==> config.mk <==
export PLATFORM = ihp-sg13g2
export DESIGN_NAME = uart_tx_buffer_flat
export DESIGN_NICKNAME = d
export VERILOG_FILES = /design/src/rtl/uart_tx_buffer_pkg.sv /design/src/rtl/uart_tx_buffer_if.sv /design/src/rtl/uart_tx_fifo_mem.sv /design/src/rtl/uart_tx_buffer.sv /design/src/flat_wrapper.sv
export SDC_FILE = /design/constraint.sdc
export NUM_CORES = 1
export LEC_CHECK = 0
export BUFFER_PORTS_ARGS = -buffer_cell sg13g2_buf_2
export CELL_PAD_IN_SITES_DETAIL_PLACEMENT = 1
export CELL_PAD_IN_SITES_GLOBAL_PLACEMENT = 2
export CORE_MARGIN = 22
export CORE_UTILIZATION = 35
export CTS_BUF_LIST = sg13g2_buf_8
export DETAILED_ROUTE_END_ITERATION = 6
export HOLD_SLACK_MARGIN = 0.03
export PLACE_DENSITY_LB_ADDON = 0.05
export SLEW_MARGIN = 0
export SYNTH_ARGS = -nofsm -noshare
export SYNTH_HDL_FRONTEND = slang
export SYNTH_SLANG_ARGS = --single-unit
==> constraint.sdc <==
create_clock -name CLK -period 3.2 [get_ports CLK]
set_clock_uncertainty 0.2 [all_clocks]
set_input_delay 0.32 -clock CLK [delete_from_list [all_inputs] [get_ports CLK]]
set_output_delay 0.32 -clock CLK [all_outputs]
set_load 0.02 [all_outputs]
==> src/rtl/uart_tx_buffer_pkg.sv <==
// rtl/uart_tx_buffer_pkg.sv - shared constants and FSM encoding for the UART TX byte buffer
//
// Purpose: single home for the data width, the default FIFO depth and the
// send-controller state encoding used by uart_tx_buffer and uart_tx_fifo_mem.
// Ports: none (package).

package uart_tx_buffer_pkg;

  localparam int DATA_W        = 8;
  localparam int DEFAULT_DEPTH = 16;

  typedef enum logic [1:0] {
    ST_IDLE = 2'd0,
    ST_SEND = 2'd1,
    ST_BUSY = 2'd2
  } tx_state_e;

endpackage

==> src/rtl/uart_tx_buffer_if.sv <==
// rtl/uart_tx_buffer_if.sv - Core/transmitter handshake bundle for uart_tx_buffer
//
// Purpose: groups the push strobe from the Core, the DV/Done handshake with the
// UART transmitter and the FIFO status flags.
// Ports (signals):
//   Wr_DV_in, Wr_Byte_in   push strobe and byte from the Core
//   Tx_Done_in             one-cycle done pulse from the transmitter
//   Tx_DV_out, Tx_Byte_out start strobe and byte to the transmitter
//   Full_out, Empty_out    registered FIFO flags
//   Count_out              entries stored (ADDR_W+1 bits)
//   Overflow_out           sticky drop flag, only with UART_TX_OVF_FLAG_EN
// Modports: master = Core/transmitter side, slave = the buffer.
// Build option: UART_TX_OVF_FLAG_EN adds Overflow_out.

interface uart_tx_buffer_if
  import uart_tx_buffer_pkg::*;
#(
  parameter int DEPTH = DEFAULT_DEPTH
);

  localparam int ADDR_W = $clog2(DEPTH);

  logic              Wr_DV_in;
  logic [DATA_W-1:0] Wr_Byte_in;
  logic              Tx_Done_in;
  logic              Tx_DV_out;
  logic [DATA_W-1:0] Tx_Byte_out;
  logic              Full_out;
  logic              Empty_out;
  logic [ADDR_W:0]   Count_out;
`ifdef UART_TX_OVF_FLAG_EN
  logic              Overflow_out;

  modport master (
    output Wr_DV_in, Wr_Byte_in, Tx_Done_in,
    input  Tx_DV_out, Tx_Byte_out, Full_out, Empty_out, Count_out, Overflow_out
  );

  modport slave (
    input  Wr_DV_in, Wr_Byte_in, Tx_Done_in,
    output Tx_DV_out, Tx_Byte_out, Full_out, Empty_out, Count_out, Overflow_out
  );
`else
  modport master (
    output Wr_DV_in, Wr_Byte_in, Tx_Done_in,
    input  Tx_DV_out, Tx_Byte_out, Full_out, Empty_out, Count_out
  );

  modport slave (
    input  Wr_DV_in, Wr_Byte_in, Tx_Done_in,
    output Tx_DV_out, Tx_Byte_out, Full_out, Empty_out, Count_out
  );
`endif

endinterface

==> src/rtl/uart_tx_fifo_mem.sv <==
// rtl/uart_tx_fifo_mem.sv - circular byte store with pointers, count and flags
//
// Purpose: DEPTH-entry byte FIFO. The caller only pushes when there is room
// (or a pop happens in the same cycle) and only pops when not empty.
// Ports:
//   CLK        system clock
//   RST        asynchronous active-low reset
//   push       store push_byte at the write pointer this cycle
//   push_byte  byte to store
//   pop        advance the read pointer this cycle
//   head_byte  byte at the read pointer (combinational)
//   count      entries stored, 0..DEPTH
//   full       registered, count == DEPTH
//   empty      registered, count == 0

module uart_tx_fifo_mem
  import uart_tx_buffer_pkg::*;
#(
  parameter int DEPTH = DEFAULT_DEPTH
) (
  input  logic                       CLK,
  input  logic                       RST,
  input  logic                       push,
  input  logic [DATA_W-1:0]          push_byte,
  input  logic                       pop,
  output logic [DATA_W-1:0]          head_byte,
  output logic [$clog2(DEPTH):0]     count,
  output logic                       full,
  output logic                       empty
);

  localparam int ADDR_W = $clog2(DEPTH);
  localparam logic [ADDR_W:0] FULL_CNT = (ADDR_W+1)'(DEPTH);

  logic [DATA_W-1:0] mem [DEPTH];
  logic [ADDR_W-1:0] wr_ptr;
  logic [ADDR_W-1:0] rd_ptr;
  logic [ADDR_W:0]   count_q;
  logic [ADDR_W:0]   count_d;
  logic              full_q;
  logic              empty_q;

  // Storage needs no reset: nothing is read before it has been written.
  always_ff @(posedge CLK) begin
    if (push) begin
      mem[wr_ptr] <= push_byte;
    end
  end

  always_comb begin
    count_d = count_q;
    case ({push, pop})
      2'b10:   count_d = count_q + 1'b1;
      2'b01:   count_d = count_q - 1'b1;
      default: count_d = count_q;
    endcase
  end

  // DEPTH is a power of two, so the pointers wrap by natural overflow.
  always_ff @(posedge CLK or negedge RST) begin
    if (!RST) begin
      wr_ptr  <= '0;
      rd_ptr  <= '0;
      count_q <= '0;
      full_q  <= 1'b0;
      empty_q <= 1'b1;
    end else begin
      if (push) begin
        wr_ptr <= wr_ptr + 1'b1;
      end
      if (pop) begin
        rd_ptr <= rd_ptr + 1'b1;
      end
      count_q <= count_d;
      full_q  <= (count_d == FULL_CNT);
      empty_q <= (count_d == '0);
    end
  end

  assign head_byte = mem[rd_ptr];
  assign count     = count_q;
  assign full      = full_q;
  assign empty     = empty_q;

endmodule

==> src/rtl/uart_tx_buffer.sv <==
// rtl/uart_tx_buffer.sv - byte FIFO plus DV/Done send controller feeding a UART transmitter
//
// Purpose: absorbs bursts of bytes from the Core and replays them one at a
// time to the transmitter. A byte is popped on the IDLE->SEND transition,
// Tx_DV_out is high for the single SEND cycle, and BUSY waits for Tx_Done_in.
// Ports:
//   CLK   system clock
//   RST   asynchronous active-low reset
//   bus   uart_tx_buffer_if.slave (push, DV/Done handshake, status flags)
// Build option: UART_TX_OVF_FLAG_EN adds the sticky Overflow_out flag.
// The DEPTH parameter must match the DEPTH of the connected interface.

module uart_tx_buffer
  import uart_tx_buffer_pkg::*;
#(
  parameter int DEPTH = DEFAULT_DEPTH
) (
  input  logic             CLK,
  input  logic             RST,
  uart_tx_buffer_if.slave  bus
);

  localparam int ADDR_W = $clog2(DEPTH);

  tx_state_e         state_q;
  tx_state_e         state_d;
  logic              push;
  logic              pop;
  logic [DATA_W-1:0] head_byte;
  logic [ADDR_W:0]   fifo_count;
  logic              fifo_full;
  logic              fifo_empty;
  logic              tx_dv_q;
  logic [DATA_W-1:0] tx_byte_q;
`ifdef UART_TX_OVF_FLAG_EN
  logic              drop;
  logic              ovf_q;
`endif

  uart_tx_fifo_mem #(
    .DEPTH (DEPTH)
  ) u_fifo (
    .CLK       (CLK),
    .RST       (RST),
    .push      (push),
    .push_byte (bus.Wr_Byte_in),
    .pop       (pop),
    .head_byte (head_byte),
    .count     (fifo_count),
    .full      (fifo_full),
    .empty     (fifo_empty)
  );

  always_ff @(posedge CLK or negedge RST) begin
    if (!RST) begin
      state_q <= ST_IDLE;
    end else begin
      state_q <= state_d;
    end
  end

  // A push into a full FIFO still fits when the head leaves in the same cycle.
  always_comb begin
    state_d = state_q;
    pop     = 1'b0;
    push    = 1'b0;
`ifdef UART_TX_OVF_FLAG_EN
    drop    = 1'b0;
`endif
    case (state_q)
      ST_IDLE: begin
        if (!fifo_empty) begin
          pop     = 1'b1;
          state_d = ST_SEND;
        end
      end
      ST_SEND: state_d = ST_BUSY;
      ST_BUSY: begin
        if (bus.Tx_Done_in) begin
          state_d = ST_IDLE;
        end
      end
      default: state_d = ST_IDLE;
    endcase
    if (bus.Wr_DV_in) begin
      if (!fifo_full || pop) begin
        push = 1'b1;
      end else begin
`ifdef UART_TX_OVF_FLAG_EN
        drop = 1'b1;
`endif
      end
    end
  end

  // DV rises with the pop edge, so it is high exactly for the SEND cycle.
  always_ff @(posedge CLK or negedge RST) begin
    if (!RST) begin
      tx_dv_q   <= 1'b0;
      tx_byte_q <= '0;
    end else begin
      tx_dv_q <= pop;
      if (pop) begin
        tx_byte_q <= head_byte;
      end
    end
  end

`ifdef UART_TX_OVF_FLAG_EN
  always_ff @(posedge CLK or negedge RST) begin
    if (!RST) begin
      ovf_q <= 1'b0;
    end else if (drop) begin
      ovf_q <= 1'b1;
    end
  end

  assign bus.Overflow_out = ovf_q;
`endif

  assign bus.Tx_DV_out   = tx_dv_q;
  assign bus.Tx_Byte_out = tx_byte_q;
  assign bus.Full_out    = fifo_full;
  assign bus.Empty_out   = fifo_empty;
  assign bus.Count_out   = fifo_count;

endmodule

==> src/flat_wrapper.sv <==
// flat-port wrapper written by rule: the top's interface ports become plain ports
module uart_tx_buffer_flat import uart_tx_buffer_pkg::*;
#(
  parameter int DEPTH = DEFAULT_DEPTH
)
  (CLK, RST, bus_Wr_DV_in, bus_Wr_Byte_in, bus_Tx_Done_in, bus_Tx_DV_out, bus_Tx_Byte_out, bus_Full_out, bus_Empty_out, bus_Count_out);
  uart_tx_buffer_if #(.DEPTH(DEPTH)) bus_i ();
  input  logic CLK;
  input  logic RST;
  input wire logic [$bits(bus_i.Wr_DV_in)-1:0] bus_Wr_DV_in;
  input wire logic [$bits(bus_i.Wr_Byte_in)-1:0] bus_Wr_Byte_in;
  input wire logic [$bits(bus_i.Tx_Done_in)-1:0] bus_Tx_Done_in;
  output wire logic [$bits(bus_i.Tx_DV_out)-1:0] bus_Tx_DV_out;
  output wire logic [$bits(bus_i.Tx_Byte_out)-1:0] bus_Tx_Byte_out;
  output wire logic [$bits(bus_i.Full_out)-1:0] bus_Full_out;
  output wire logic [$bits(bus_i.Empty_out)-1:0] bus_Empty_out;
  output wire logic [$bits(bus_i.Count_out)-1:0] bus_Count_out;
  assign bus_i.Wr_DV_in = bus_Wr_DV_in;
  assign bus_i.Wr_Byte_in = bus_Wr_Byte_in;
  assign bus_i.Tx_Done_in = bus_Tx_Done_in;
  assign bus_Tx_DV_out = bus_i.Tx_DV_out;
  assign bus_Tx_Byte_out = bus_i.Tx_Byte_out;
  assign bus_Full_out = bus_i.Full_out;
  assign bus_Empty_out = bus_i.Empty_out;
  assign bus_Count_out = bus_i.Count_out;
  uart_tx_buffer #(.DEPTH(DEPTH)) u_core (.CLK(CLK), .RST(RST), .bus(bus_i));
endmodule
==> metrics.md, run 1 <==
| Metric | Value |
|---|---|
| Status | finished with violations |
| Failing checks | max-fanout violations |
| Final instance area | 0.0152 mm^2 |
| Leak | 1360 nW |
| Share of layout cells above drive strength 1 | 0.115 |
| Die span in y | 236 um |
| Arrival time worst endpoint | 2.16 ns |
| Mapped Cells | 509 |
| Crit-path cells | nor2b_2 -> a21oi_2 -> nor3_1 -> nand3_1 -> mux2_1 |
| Post_cts resized | 0 |
| Synth warn | 1 |
| Tap cells | 0 |
| Critical path startpoint category | flip-flop |
| DPL Wire Length | 17.2 mm |
| CP bufs+invs | 0 |
| First-pass GRT wire length | 36.8 mm |
| Vias in the first global route | 4968 |
| Crit path capture type | flip-flop |
| MaxCap Viol Count | 0 |
| Clock insertion delay at the later pin of the skew report | between 0.3 and 0.4 ns |
| Max Freq | 459 MHz |
| Clk root buf | buf_8 |
| Pins over their fanout limit | 1 |
| CTS tree | built |
| Ys flop type | dfrbpq_1 |
| Period Utilization, post-route | 0.681 |
| Synthesis-to-finish area growth | 17.7% |
| Hold buffer count at cts | 7 |
| RSZ-0062 raised after global routing | no |
| Routed Antenna Nets | 0 |
| Clk network pwr share | 0.216 |
| Clk sinks | 154 |
| Sw frac | 0.227 |
| Yosys top cell area share | 0.583 |
| Setup TNS | 0 ns |
| PwrDens | ~530 mW/mm^2 |
| R2R setup slack | 1.02 ns |
| Die Width | 236 um |
| Commonest cells post-synth | 154 x dfrbpq_1, 138 x mux2_1, 29 x mux4_1 |
| Initial antenna violation count | 0 |
| Diode count | 0 |
| WS Path Type | reg -> reg |
| CP delay by family, top | simple AND/OR/NAND/NOR gates |
| # port buffers | 27 |
| Drt pass-1 iters | 4 |
| Final min period | 2.18 ns |
| Yosys reg bits | 154 |
| Nets | just over 700 |
| Synth Area per Inst | 25.4 um^2 |
| Fillers | between 2000 and 2500 |
| Max_slew headroom | 0.733 |
| Most numerous cell in the Yosys netlist | dfrbpq_1 |
| Placed cell areas | 0.0139 mm^2 |
| Remaining Overflow, GRT | 0 |
| Net Sw Power | 1.82 mW |
| Core area | 0.0363 mm^2 |
| Combinational power share | 0.255 |
| Via count | 4283 |
| Bufs on Longest Clock Path | 3 |
| Synthesized area | between 0.01 and 0.015 mm^2 |
| Die area | 0.0559 mm^2 |
| Crit-path max FO | 8 |
| Synth area leader | dfrbpq_1 |
| Htree depth | 5 |
| Num rows | 50 |
| CP max stage delay | 0.72 ns |
| CTS Buf Count | 49 |
| Residual DRC | 0 |
| Largest net degree at the start of global routing | 17 |
| Drt wl/cell | 33.3 um |
| Area contributors post-synth | dfrbpq_1 58%, mux2_1 19%, mux4_1 8.5% |
| Worst VDD drop | 0.00563 V |
| I/O pin cnt | 28 |
| Drt total wl | 23.8 mm |
| Worst min path class | in -> async |
| Critical path's slowest cell | nand3_1 |
| Yosys cell types | 31 |
| CP required | 3.18 ns |
| Fin. max-slew vios | 0 |
| Worst-path clk slew | 0.03 ns |
| Sequential area share after synthesis | 0.583 |
| Worst-Margin Slew | between 0.6 and 0.7 ns |
| Vias per std cell | 5.98 |
| DR iter-0 viols | 148 |
| Sequential share of power | 0.529 |
| Pint | 6.19 mW |
| Final count of hold timing violations | 0 |
| Gr usage total | 0.0596 |
| Setup-failing EPs final | 0 |
| Initial Util | 0.357 |
| Setup bufs post-CTS | 0 |
| Placer Congestion | 0.464 |
==> per-stage QoR <==
step           worst slack [ns]  power, mW  std cells  hold slack [ns]   util
4_1_cts                   0.994       8.10        716           0.0450  0.420
6_report                   1.02       8.01        716           0.0624  0.420
5_1_grt                   0.804       8.42        716           0.0368  0.420
2_1_floorplan              1.80       5.76        636           0.0703      -
3_5_place_dp               1.00       6.35        654            0.101  0.384
3_3_place_gp              0.930       6.32        654           0.0900  0.384
==> power by group through the flow <==
stage	Combinational, mW	Clock [mW]	Sequential [mW]
3_3_place_gp	2.06	0	4.26
4_1_cts	2.10	1.75	4.25
5_1_grt	2.25	1.84	4.33
2_1_floorplan	1.62	0	4.14
3_5_place_dp	2.08	0	4.27
6_report	2.05	1.73	4.24
==> final timing paths <==
kind | start | to | depth (start not counted)
setup / recovery | u_core.u_fifo.empty | u_core.u_fifo.mem[11][0] | 5
hold / removal | RST | u_core.bus.Tx_Byte_out[5] | 1
setup reg to reg | u_core.u_fifo.empty | u_core.u_fifo.mem[11][0] | 5
hold reg to reg | u_core.u_fifo.rd_ptr[3] | u_core.u_fifo.rd_ptr[3] | 1
max in group asynchronous | RST | u_core.u_fifo.count[1] | 3
min in group CLK | u_core.u_fifo.rd_ptr[3] | u_core.u_fifo.rd_ptr[3] | 1
==> layer usage <==
layer / routed length [um] / GRT usage / part of all wire / up-vias
Metal5: 0 / 0 / 0 / -
Metal4: 96 / 0.00111 / 0.0040 / 0
Metal3: 10900 / 0.0982 / 0.46 / 15
Metal2: 12900 / 0.144 / 0.54 / 2001
Metal1: - / - / - / 2267
==> flip-flops by register name, indices dropped and copies added (netlist names) <==
signal	flops
u_core.bus.Tx_Byte_out	8
u_core.bus.Tx_DV_out	1
u_core.state_q	2
u_core.u_fifo.count	5
u_core.u_fifo.empty	1
u_core.u_fifo.full	1
u_core.u_fifo.mem	128
u_core.u_fifo.rd_ptr	4
u_core.u_fifo.wr_ptr	4
==> final cells by class <==
type | count | area, um^2 | share of cell area
flip-flops and latches | 154 | 7540 | 0.495
multi-input cells | 291 | 4830 | 0.317
clock buffers | 49 | 1160 | 0.0759
tie cells | 128 | 929 | 0.0610
repair buffers | 79 | 689 | 0.0453
inverters | 9 | 49.0 | 0.00322
clock inverters | 6 | 32.7 | 0.00214
==> cells in the final DEF (no fill, tap or decap), types with 3 or more instances in the layout <==
master         count
tiehi            128
nand4_1            5
and2_1             3
buf_2             29
buf_1             43
nor2b_1           13
nand2b_1           5
inv_1             15
and3_1             3
a21oi_1            5
dlygate4sd3_1      7
dfrbpq_1         154
xnor2_1           11
mux2_1           138
nand2_1           16
a22oi_1           11
buf_8             49
o21ai_1           18
mux4_1            29
nand3_1           13
nor2_1             7
nor3_1             4
==> logic make-up after synthesis <==
logic type	Yosys count	synth area share
multiplexers	167	0.279
AND/OR/NAND/NOR	76	0.0537
XOR/XNOR	12	0.0135
AO/OA/AOI/OAI	36	0.0274
flip-flops	154	0.583
buffers and inverters	63	0.0434
other	1	0.000561
Note: power is estimated with default switching activity, not from simulation.
==> run 2, diff against run 1 <==
==> constraint.sdc (replaced) <==
create_clock -name CLK -period 2 [get_ports CLK]
set_clock_uncertainty 0.2 [all_clocks]
set_input_delay 0.2 -clock CLK [delete_from_list [all_inputs] [get_ports CLK]]
set_output_delay 0.2 -clock CLK [all_outputs]
set_load 0.02 [all_outputs]
==> metrics.md, run 2 (synthesized netlist as in run 1, its figures left out) <==
| Metric | Value |
|---|---|
| Remaining Overflow, GRT | 0 |
| Tap cells | 0 |
| DR WL Metal3 | 11.5 mm |
| Core area | 0.0363 mm^2 |
| Drt pass-1 iters | 4 |
| Hold slack | just over 0.09 ns |
| PwrDens | 831 mW/mm^2 |
| MaxCap Viol Count | 0 |
| Most frequent cells in the layout | 154 x dfrbpq_1, 138 x mux2_1, 128 x tiehi, 49 x buf_8, 49 x buf_1 |
| CP required | 1.98 ns |
| Setup TNS | 0 ns |
| Arrival time worst endpoint | ~1.8 ns |
| CTS Buf Count | 49 |
| Htree depth | 5 |
| # port buffers | 27 |
| DPL Wire Length | roughly 18 mm |
| Die area | 0.0559 mm^2 |
| Num rows | 50 |
| Max reg flops | 128 |
| Die Width | about 240 um |
| Die span in y | 236 um |
| Clock insertion delay at the later pin of the skew report | approximately 0.30 ns |
| Max_slew headroom | 0.818 |
| Period Utilization, post-route | 0.903 |
| WS Path Type | reg -> reg |
| Setup-failing EPs final | 0 |
| Max Freq | 554 MHz |
| Nets | roughly 750 |
| RSZ-0062 raised after global routing | no |
| Clk root buf | buf_8 |
| Largest net degree at the start of global routing | 17 |
| Bufs on Longest Clock Path | 3 |
| WL Metal4 | about 110 um |
| Synthesis-to-finish area growth | 19.7% |
| Metal2 WL | about 13 mm |
| Clk sinks | ~150 |
| Setup bufs post-CTS | 0 |
| Gr usage total | 0.0623 |
| Combinational power share | 0.262 |
| I/O pin cnt | 28 |
| Diode count | 0 |
| Leak | 1340 nW |
| Power Total | 12.9 mW |
| Drt wl/cell | 33.7 um |
| Via count | about 4300 |
| Status | finished with violations |
| Share of layout cells above drive strength 1 | 0.133 |
| Failing checks | max-fanout violations |
| Worst VDD drop | approximately 0.0064 V |
| Placer Congestion | about 0.46 |
| Vias per std cell | 5.75 |
| Worst-path clk slew | 0.03 ns |
| Worst-Margin Slew | 0.457 ns |
| Critical path startpoint category | flip-flop |
| First-pass GRT wire length | around 38 mm |
| Residual DRC | 0 |
| Crit-path max FO | 8 |
| Crit path capture type | flip-flop |
| Sw frac | 0.229 |
| Pint | 9.93 mW |
| Final count of hold timing violations | 0 |
| Sequential share of power | 0.524 |
| Initial Util | 0.357 |
| Pins over their fanout limit | 1 |
| Initial antenna violation count | 0 |
| Vias in the first global route | 5002 |
| Net Sw Power | 2.94 mW |
| Drt total wl | 25.1 mm |
| Fin. max-slew vios | 0 |
| Worst min path class | reg -> reg |
| CTS tree | built |
| DR iter-0 viols | 104 |
| Final min period | 1.81 ns |
| Top reg by flops | u_core.u_fifo.mem |
| Commonest non-fill, non-tap cell in the layout | dfrbpq_1 |
| Clk network pwr share | 0.213 |
| Routed Antenna Nets | 0 |
==> run 2: cell types whose count changed in the layout (fill, tap and decap cells not counted), sizes merged <==
cell / change
buf: +23
dlygate4sd3: +4
==> run 2: what timing repair did <==
item	CTS	global route
gates resized for setup	0	0
hold endpoints to repair	22	0
hold buffers	11	0
==> run 2: final timing paths <==
check | start | end | slack (ns) | cells after the start
max reg2reg | u_core.u_fifo.empty | u_core.u_fifo.mem[13][1] | 0.19 | 7
max in group asynchronous | RST | u_core.bus.Tx_Byte_out[7] | 0.81 | 4
min in group asynchronous | RST | u_core.bus.Tx_Byte_out[2] | 0.29 | 2
max | u_core.u_fifo.empty | u_core.u_fifo.mem[13][1] | 0.19 | 7
min | u_core.u_fifo.rd_ptr[3] | u_core.u_fifo.rd_ptr[3] | 0.09 | 1
min reg2reg | u_core.u_fifo.rd_ptr[3] | u_core.u_fifo.rd_ptr[3] | 0.09 | 1
==> run 2: worst max-delay path, stage by stage (launching register included) <==
cell and delay [ns]:
dfrbpq_1 0.19, nor2b_2 0.16, a21oi_2 0.11, nor3_1 0.38
buf_1 0.17, nand3_1 0.14, buf_1 0.17, mux2_1 0.17
==> run 2: metrics by stage <==
| step | std cells | utilization | setup slack (ns) | cell area, um^2 |
|---|---|---|---|---|
| floorplan | 636 | - | 0.689 | 13900 |
| global placement | 677 | 0.389 | 0.251 | 14100 |
| detailed placement | 677 | 0.389 | 0.190 | 14100 |
| CTS | 743 | 0.427 | 0.178 | 15500 |
| global route | 743 | 0.427 | 0.0520 | 15500 |
| finish | 743 | 0.427 | 0.194 | 15500 |
==> run 2: metal layers <==
metal / global-route usage / up-vias / share of wire
Metal5: 0 / - / 0
Metal1: - / 2309 / -
Metal4: 0.00111 / 0 / 0.0044
Metal3: 0.105 / 5 / 0.46
Metal2: 0.148 / 1961 / 0.54
==> run 2: final cells by class <==
class / instances / area, um^2
Tie cell: 128 / 929
Fill cell: 2311 / 20800
Timing Repair Buffer: 106 / 953
Sequential cell: 154 / 7540
Inverter: 9 / 49.0
Multi-Input combinational cell: 291 / 4830
Clock buffer: 49 / 1160
Clock inverter: 6 / 32.7
==> run 2: power by group through the flow <==
stage                     clock network [mW]  registers (mW)  logic, mW
after floorplan                            0            6.62       2.60
after detailed placement                   0            6.81       3.40
after global routing                    2.94            6.89       3.70
after global placement                     0            6.78       3.36
after CTS                               2.80            6.78       3.44
final                                   2.75            6.75       3.38
==> run 3, diff against run 2 <==
--- a/config.mk
+++ b/config.mk
@@ -9,7 +9,7 @@
 export CELL_PAD_IN_SITES_DETAIL_PLACEMENT = 1
 export CELL_PAD_IN_SITES_GLOBAL_PLACEMENT = 2
 export CORE_MARGIN = 22
-export CORE_UTILIZATION = 35
+export CORE_UTILIZATION = 43
 export CTS_BUF_LIST = sg13g2_buf_8
 export DETAILED_ROUTE_END_ITERATION = 6
 export HOLD_SLACK_MARGIN = 0.03
==> metrics.md, run 3 (synthesized netlist as in run 1, its figures left out) <==
| Metric | Value |
|---|---|
| Status | finished with violations |
| Failing checks | max-fanout violations |
| Crit-path max FO | 8 |
| Period Utilization, post-route | 0.853 |
| Setup TNS | 0 ns |
| Combinational power share | 0.258 |
| Sequential share of power | 0.529 |
| Final min period | about 1.7 ns |
| Via count | 4270 |
| Top reg by flops | u_core.u_fifo.mem |
| CTS tree | built |
| Pins over their fanout limit | 1 |
| Share of layout cells above drive strength 1 | 0.128 |
| RSZ-0062 raised after global routing | no |
| Drt total wl | 23.2 mm |
| Nets | 745 |
| Crit-path cells | nor2b_2 -> a21oi_2 -> nor3_1 -> buf_1 -> buf_1 -> nand2_1 -> buf_1 -> mux2_1 |
| Max Freq | around 590 MHz |
| CP required | between 1.5 and 2 ns |
| Residual DRC | 0 |
| WS Path Type | reg -> reg |
| Largest net degree at the start of global routing | 17 |
| Clock insertion delay at the later pin of the skew report | approximately 0.31 ns |
| Setup-failing EPs final | 0 |
| Max_slew headroom | 0.837 |
| Remaining Overflow, GRT | 0 |
| CP bufs+invs | 3 |
| Final Non-Filler Cells | between 700 and 800 |
| Post_cts resized | 0 |
| Diode count | 0 |
| DR iter-0 viols | approximately 160 |
| Hold slack | 0.0749 ns |
| Final count of hold timing violations | 0 |
| Most common cell type on the critical path | buf_1 |
| Placed cell areas | 0.0141 mm^2 |
| CTS Buf Count | 49 |
| Core area | 0.0295 mm^2 |
| I/O pin cnt | 28 |
| Worst-path clk slew | around 0.020 ns |
| First-pass GRT wire length | 36.0 mm |
| Fillers | 1760 |
| Die span in y | 218 um |
| Final instance area | between 0.015 and 0.02 mm^2 |
| Worst VDD drop | 0.0105 V |
| Drt pass-1 iters | 4 |
| Critical path's slowest cell | buf_1 |
| Worst min path class | in -> reg |
| Final core utilization | 0.525 |
| Pint | 9.94 mW |
| Clk network pwr share | 0.213 |
| Synthesis-to-finish area growth | 19.5% |
| Vias in the first global route | between 4000 and 5000 |
| Initial Util | 0.439 |
| Initial antenna violation count | 0 |
| Tap cells | 0 |
| Hold buffer count at cts | 10 |
| Commonest non-fill, non-tap cell in the layout | dfrbpq_1 |
| Max reg flops | 128 |
| MaxCap Viol Count | 0 |
| DPL Wire Length | 17.0 mm |
| # port buffers | 27 |
| Crit path capture type | flip-flop |
| Htree depth | 5 |
| Routed Antenna Nets | 0 |
| Leak | around 920 nW |
| Gr usage total | 0.0676 |
| Die area | 0.0473 mm^2 |
| Net Sw Power | between 2 and 3 mW |
| Setup bufs post-CTS | 0 |
| Die Width | 218 um |
| PwrDens | 830 mW/mm^2 |
| Critical path startpoint category | flip-flop |
| Total placed cells including tap cells | 672 |
| Clk root buf | buf_8 |
| CP delay by family, top | buffers and inverters |
| Bufs on Longest Clock Path | 3 |
| Sw frac | 0.226 |
| Clk sinks | 154 |
| Drt wl/cell | around 31 um |
| Worst-Margin Slew | 0.408 ns |
| CP max stage delay | 0.24 ns |
| Placer Congestion | between 0.4 and 0.5 |
| Arrival time worst endpoint | 1.69 ns |
| Num rows | 45 |
| Most frequent cells in the layout | 154 x dfrbpq_1, 138 x mux2_1, 128 x tiehi, 50 x buf_8, 49 x buf_1 |
| Vias per std cell | 5.79 |
| Fin. max-slew vios | 0 |
## run 3: worst reg2reg max path, stage by stage, from the launching register on
cell and delay (ns):
dfrbpq_1 0.18, nor2b_2 0.15, a21oi_2 0.11, nor3_1 0.11
buf_1 0.18, buf_1 0.14, nand2_1 0.06, buf_1 0.24
mux2_1 0.20
## run 3: metrics by stage
step	setup slack (ns)	power, mW
global placement	0.326	10.1
finish	0.295	12.8
detailed placement	0.296	10.2
CTS	0.282	13.0
global route	0.144	13.5
floorplan	0.689	9.21
## run 3: area by class of cell
type / count / area, um^2 / area share
inverters: 9 / 49.0 / 0.00317
repair buffers: 100 / 933 / 0.0603
clock buffers: 49 / 1160 / 0.0747
multi-input cells: 291 / 4830 / 0.312
flip-flops and latches: 154 / 7540 / 0.487
tie cells: 128 / 929 / 0.0600
clock inverters: 6 / 32.7 / 0.00211
## run 3: power by group through the flow
stage,clock [mW],combinational [mW],sequential [mW]
after floorplan,0,2.60,6.62
after global placement,0,3.27,6.80
after detailed placement,0,3.31,6.84
after CTS,2.78,3.36,6.82
after global routing,2.93,3.60,6.92
final,2.74,3.31,6.79
## run 3: path summary, 6_finish.rpt
| path | startpoint | to | slack [ns] | depth (start not counted) |
|---|---|---|---|---|
| worst min register to register | u_core.u_fifo.rd_ptr[3] | u_core.u_fifo.rd_ptr[3] | 0.10 | 1 |
| max in group asynchronous | RST | u_core.bus.Tx_DV_out | 0.81 | 4 |
| min in group asynchronous | RST | u_core.bus.Tx_Byte_out[4] | 0.31 | 2 |
| worst max register to register | u_core.u_fifo.empty | u_core.u_fifo.mem[1][2] | 0.29 | 8 |
| worst max-delay path | u_core.u_fifo.empty | u_core.u_fifo.mem[1][2] | 0.29 | 8 |
| worst min-delay path | bus_Wr_Byte_in[5] | u_core.u_fifo.mem[0][5] | 0.07 | 3 |
## run 3: metal layers
metal	global-route usage	wire length, um
Metal4	0	105
Metal2	0.166	12600
Metal5	0	0
Metal3	0.110	10400
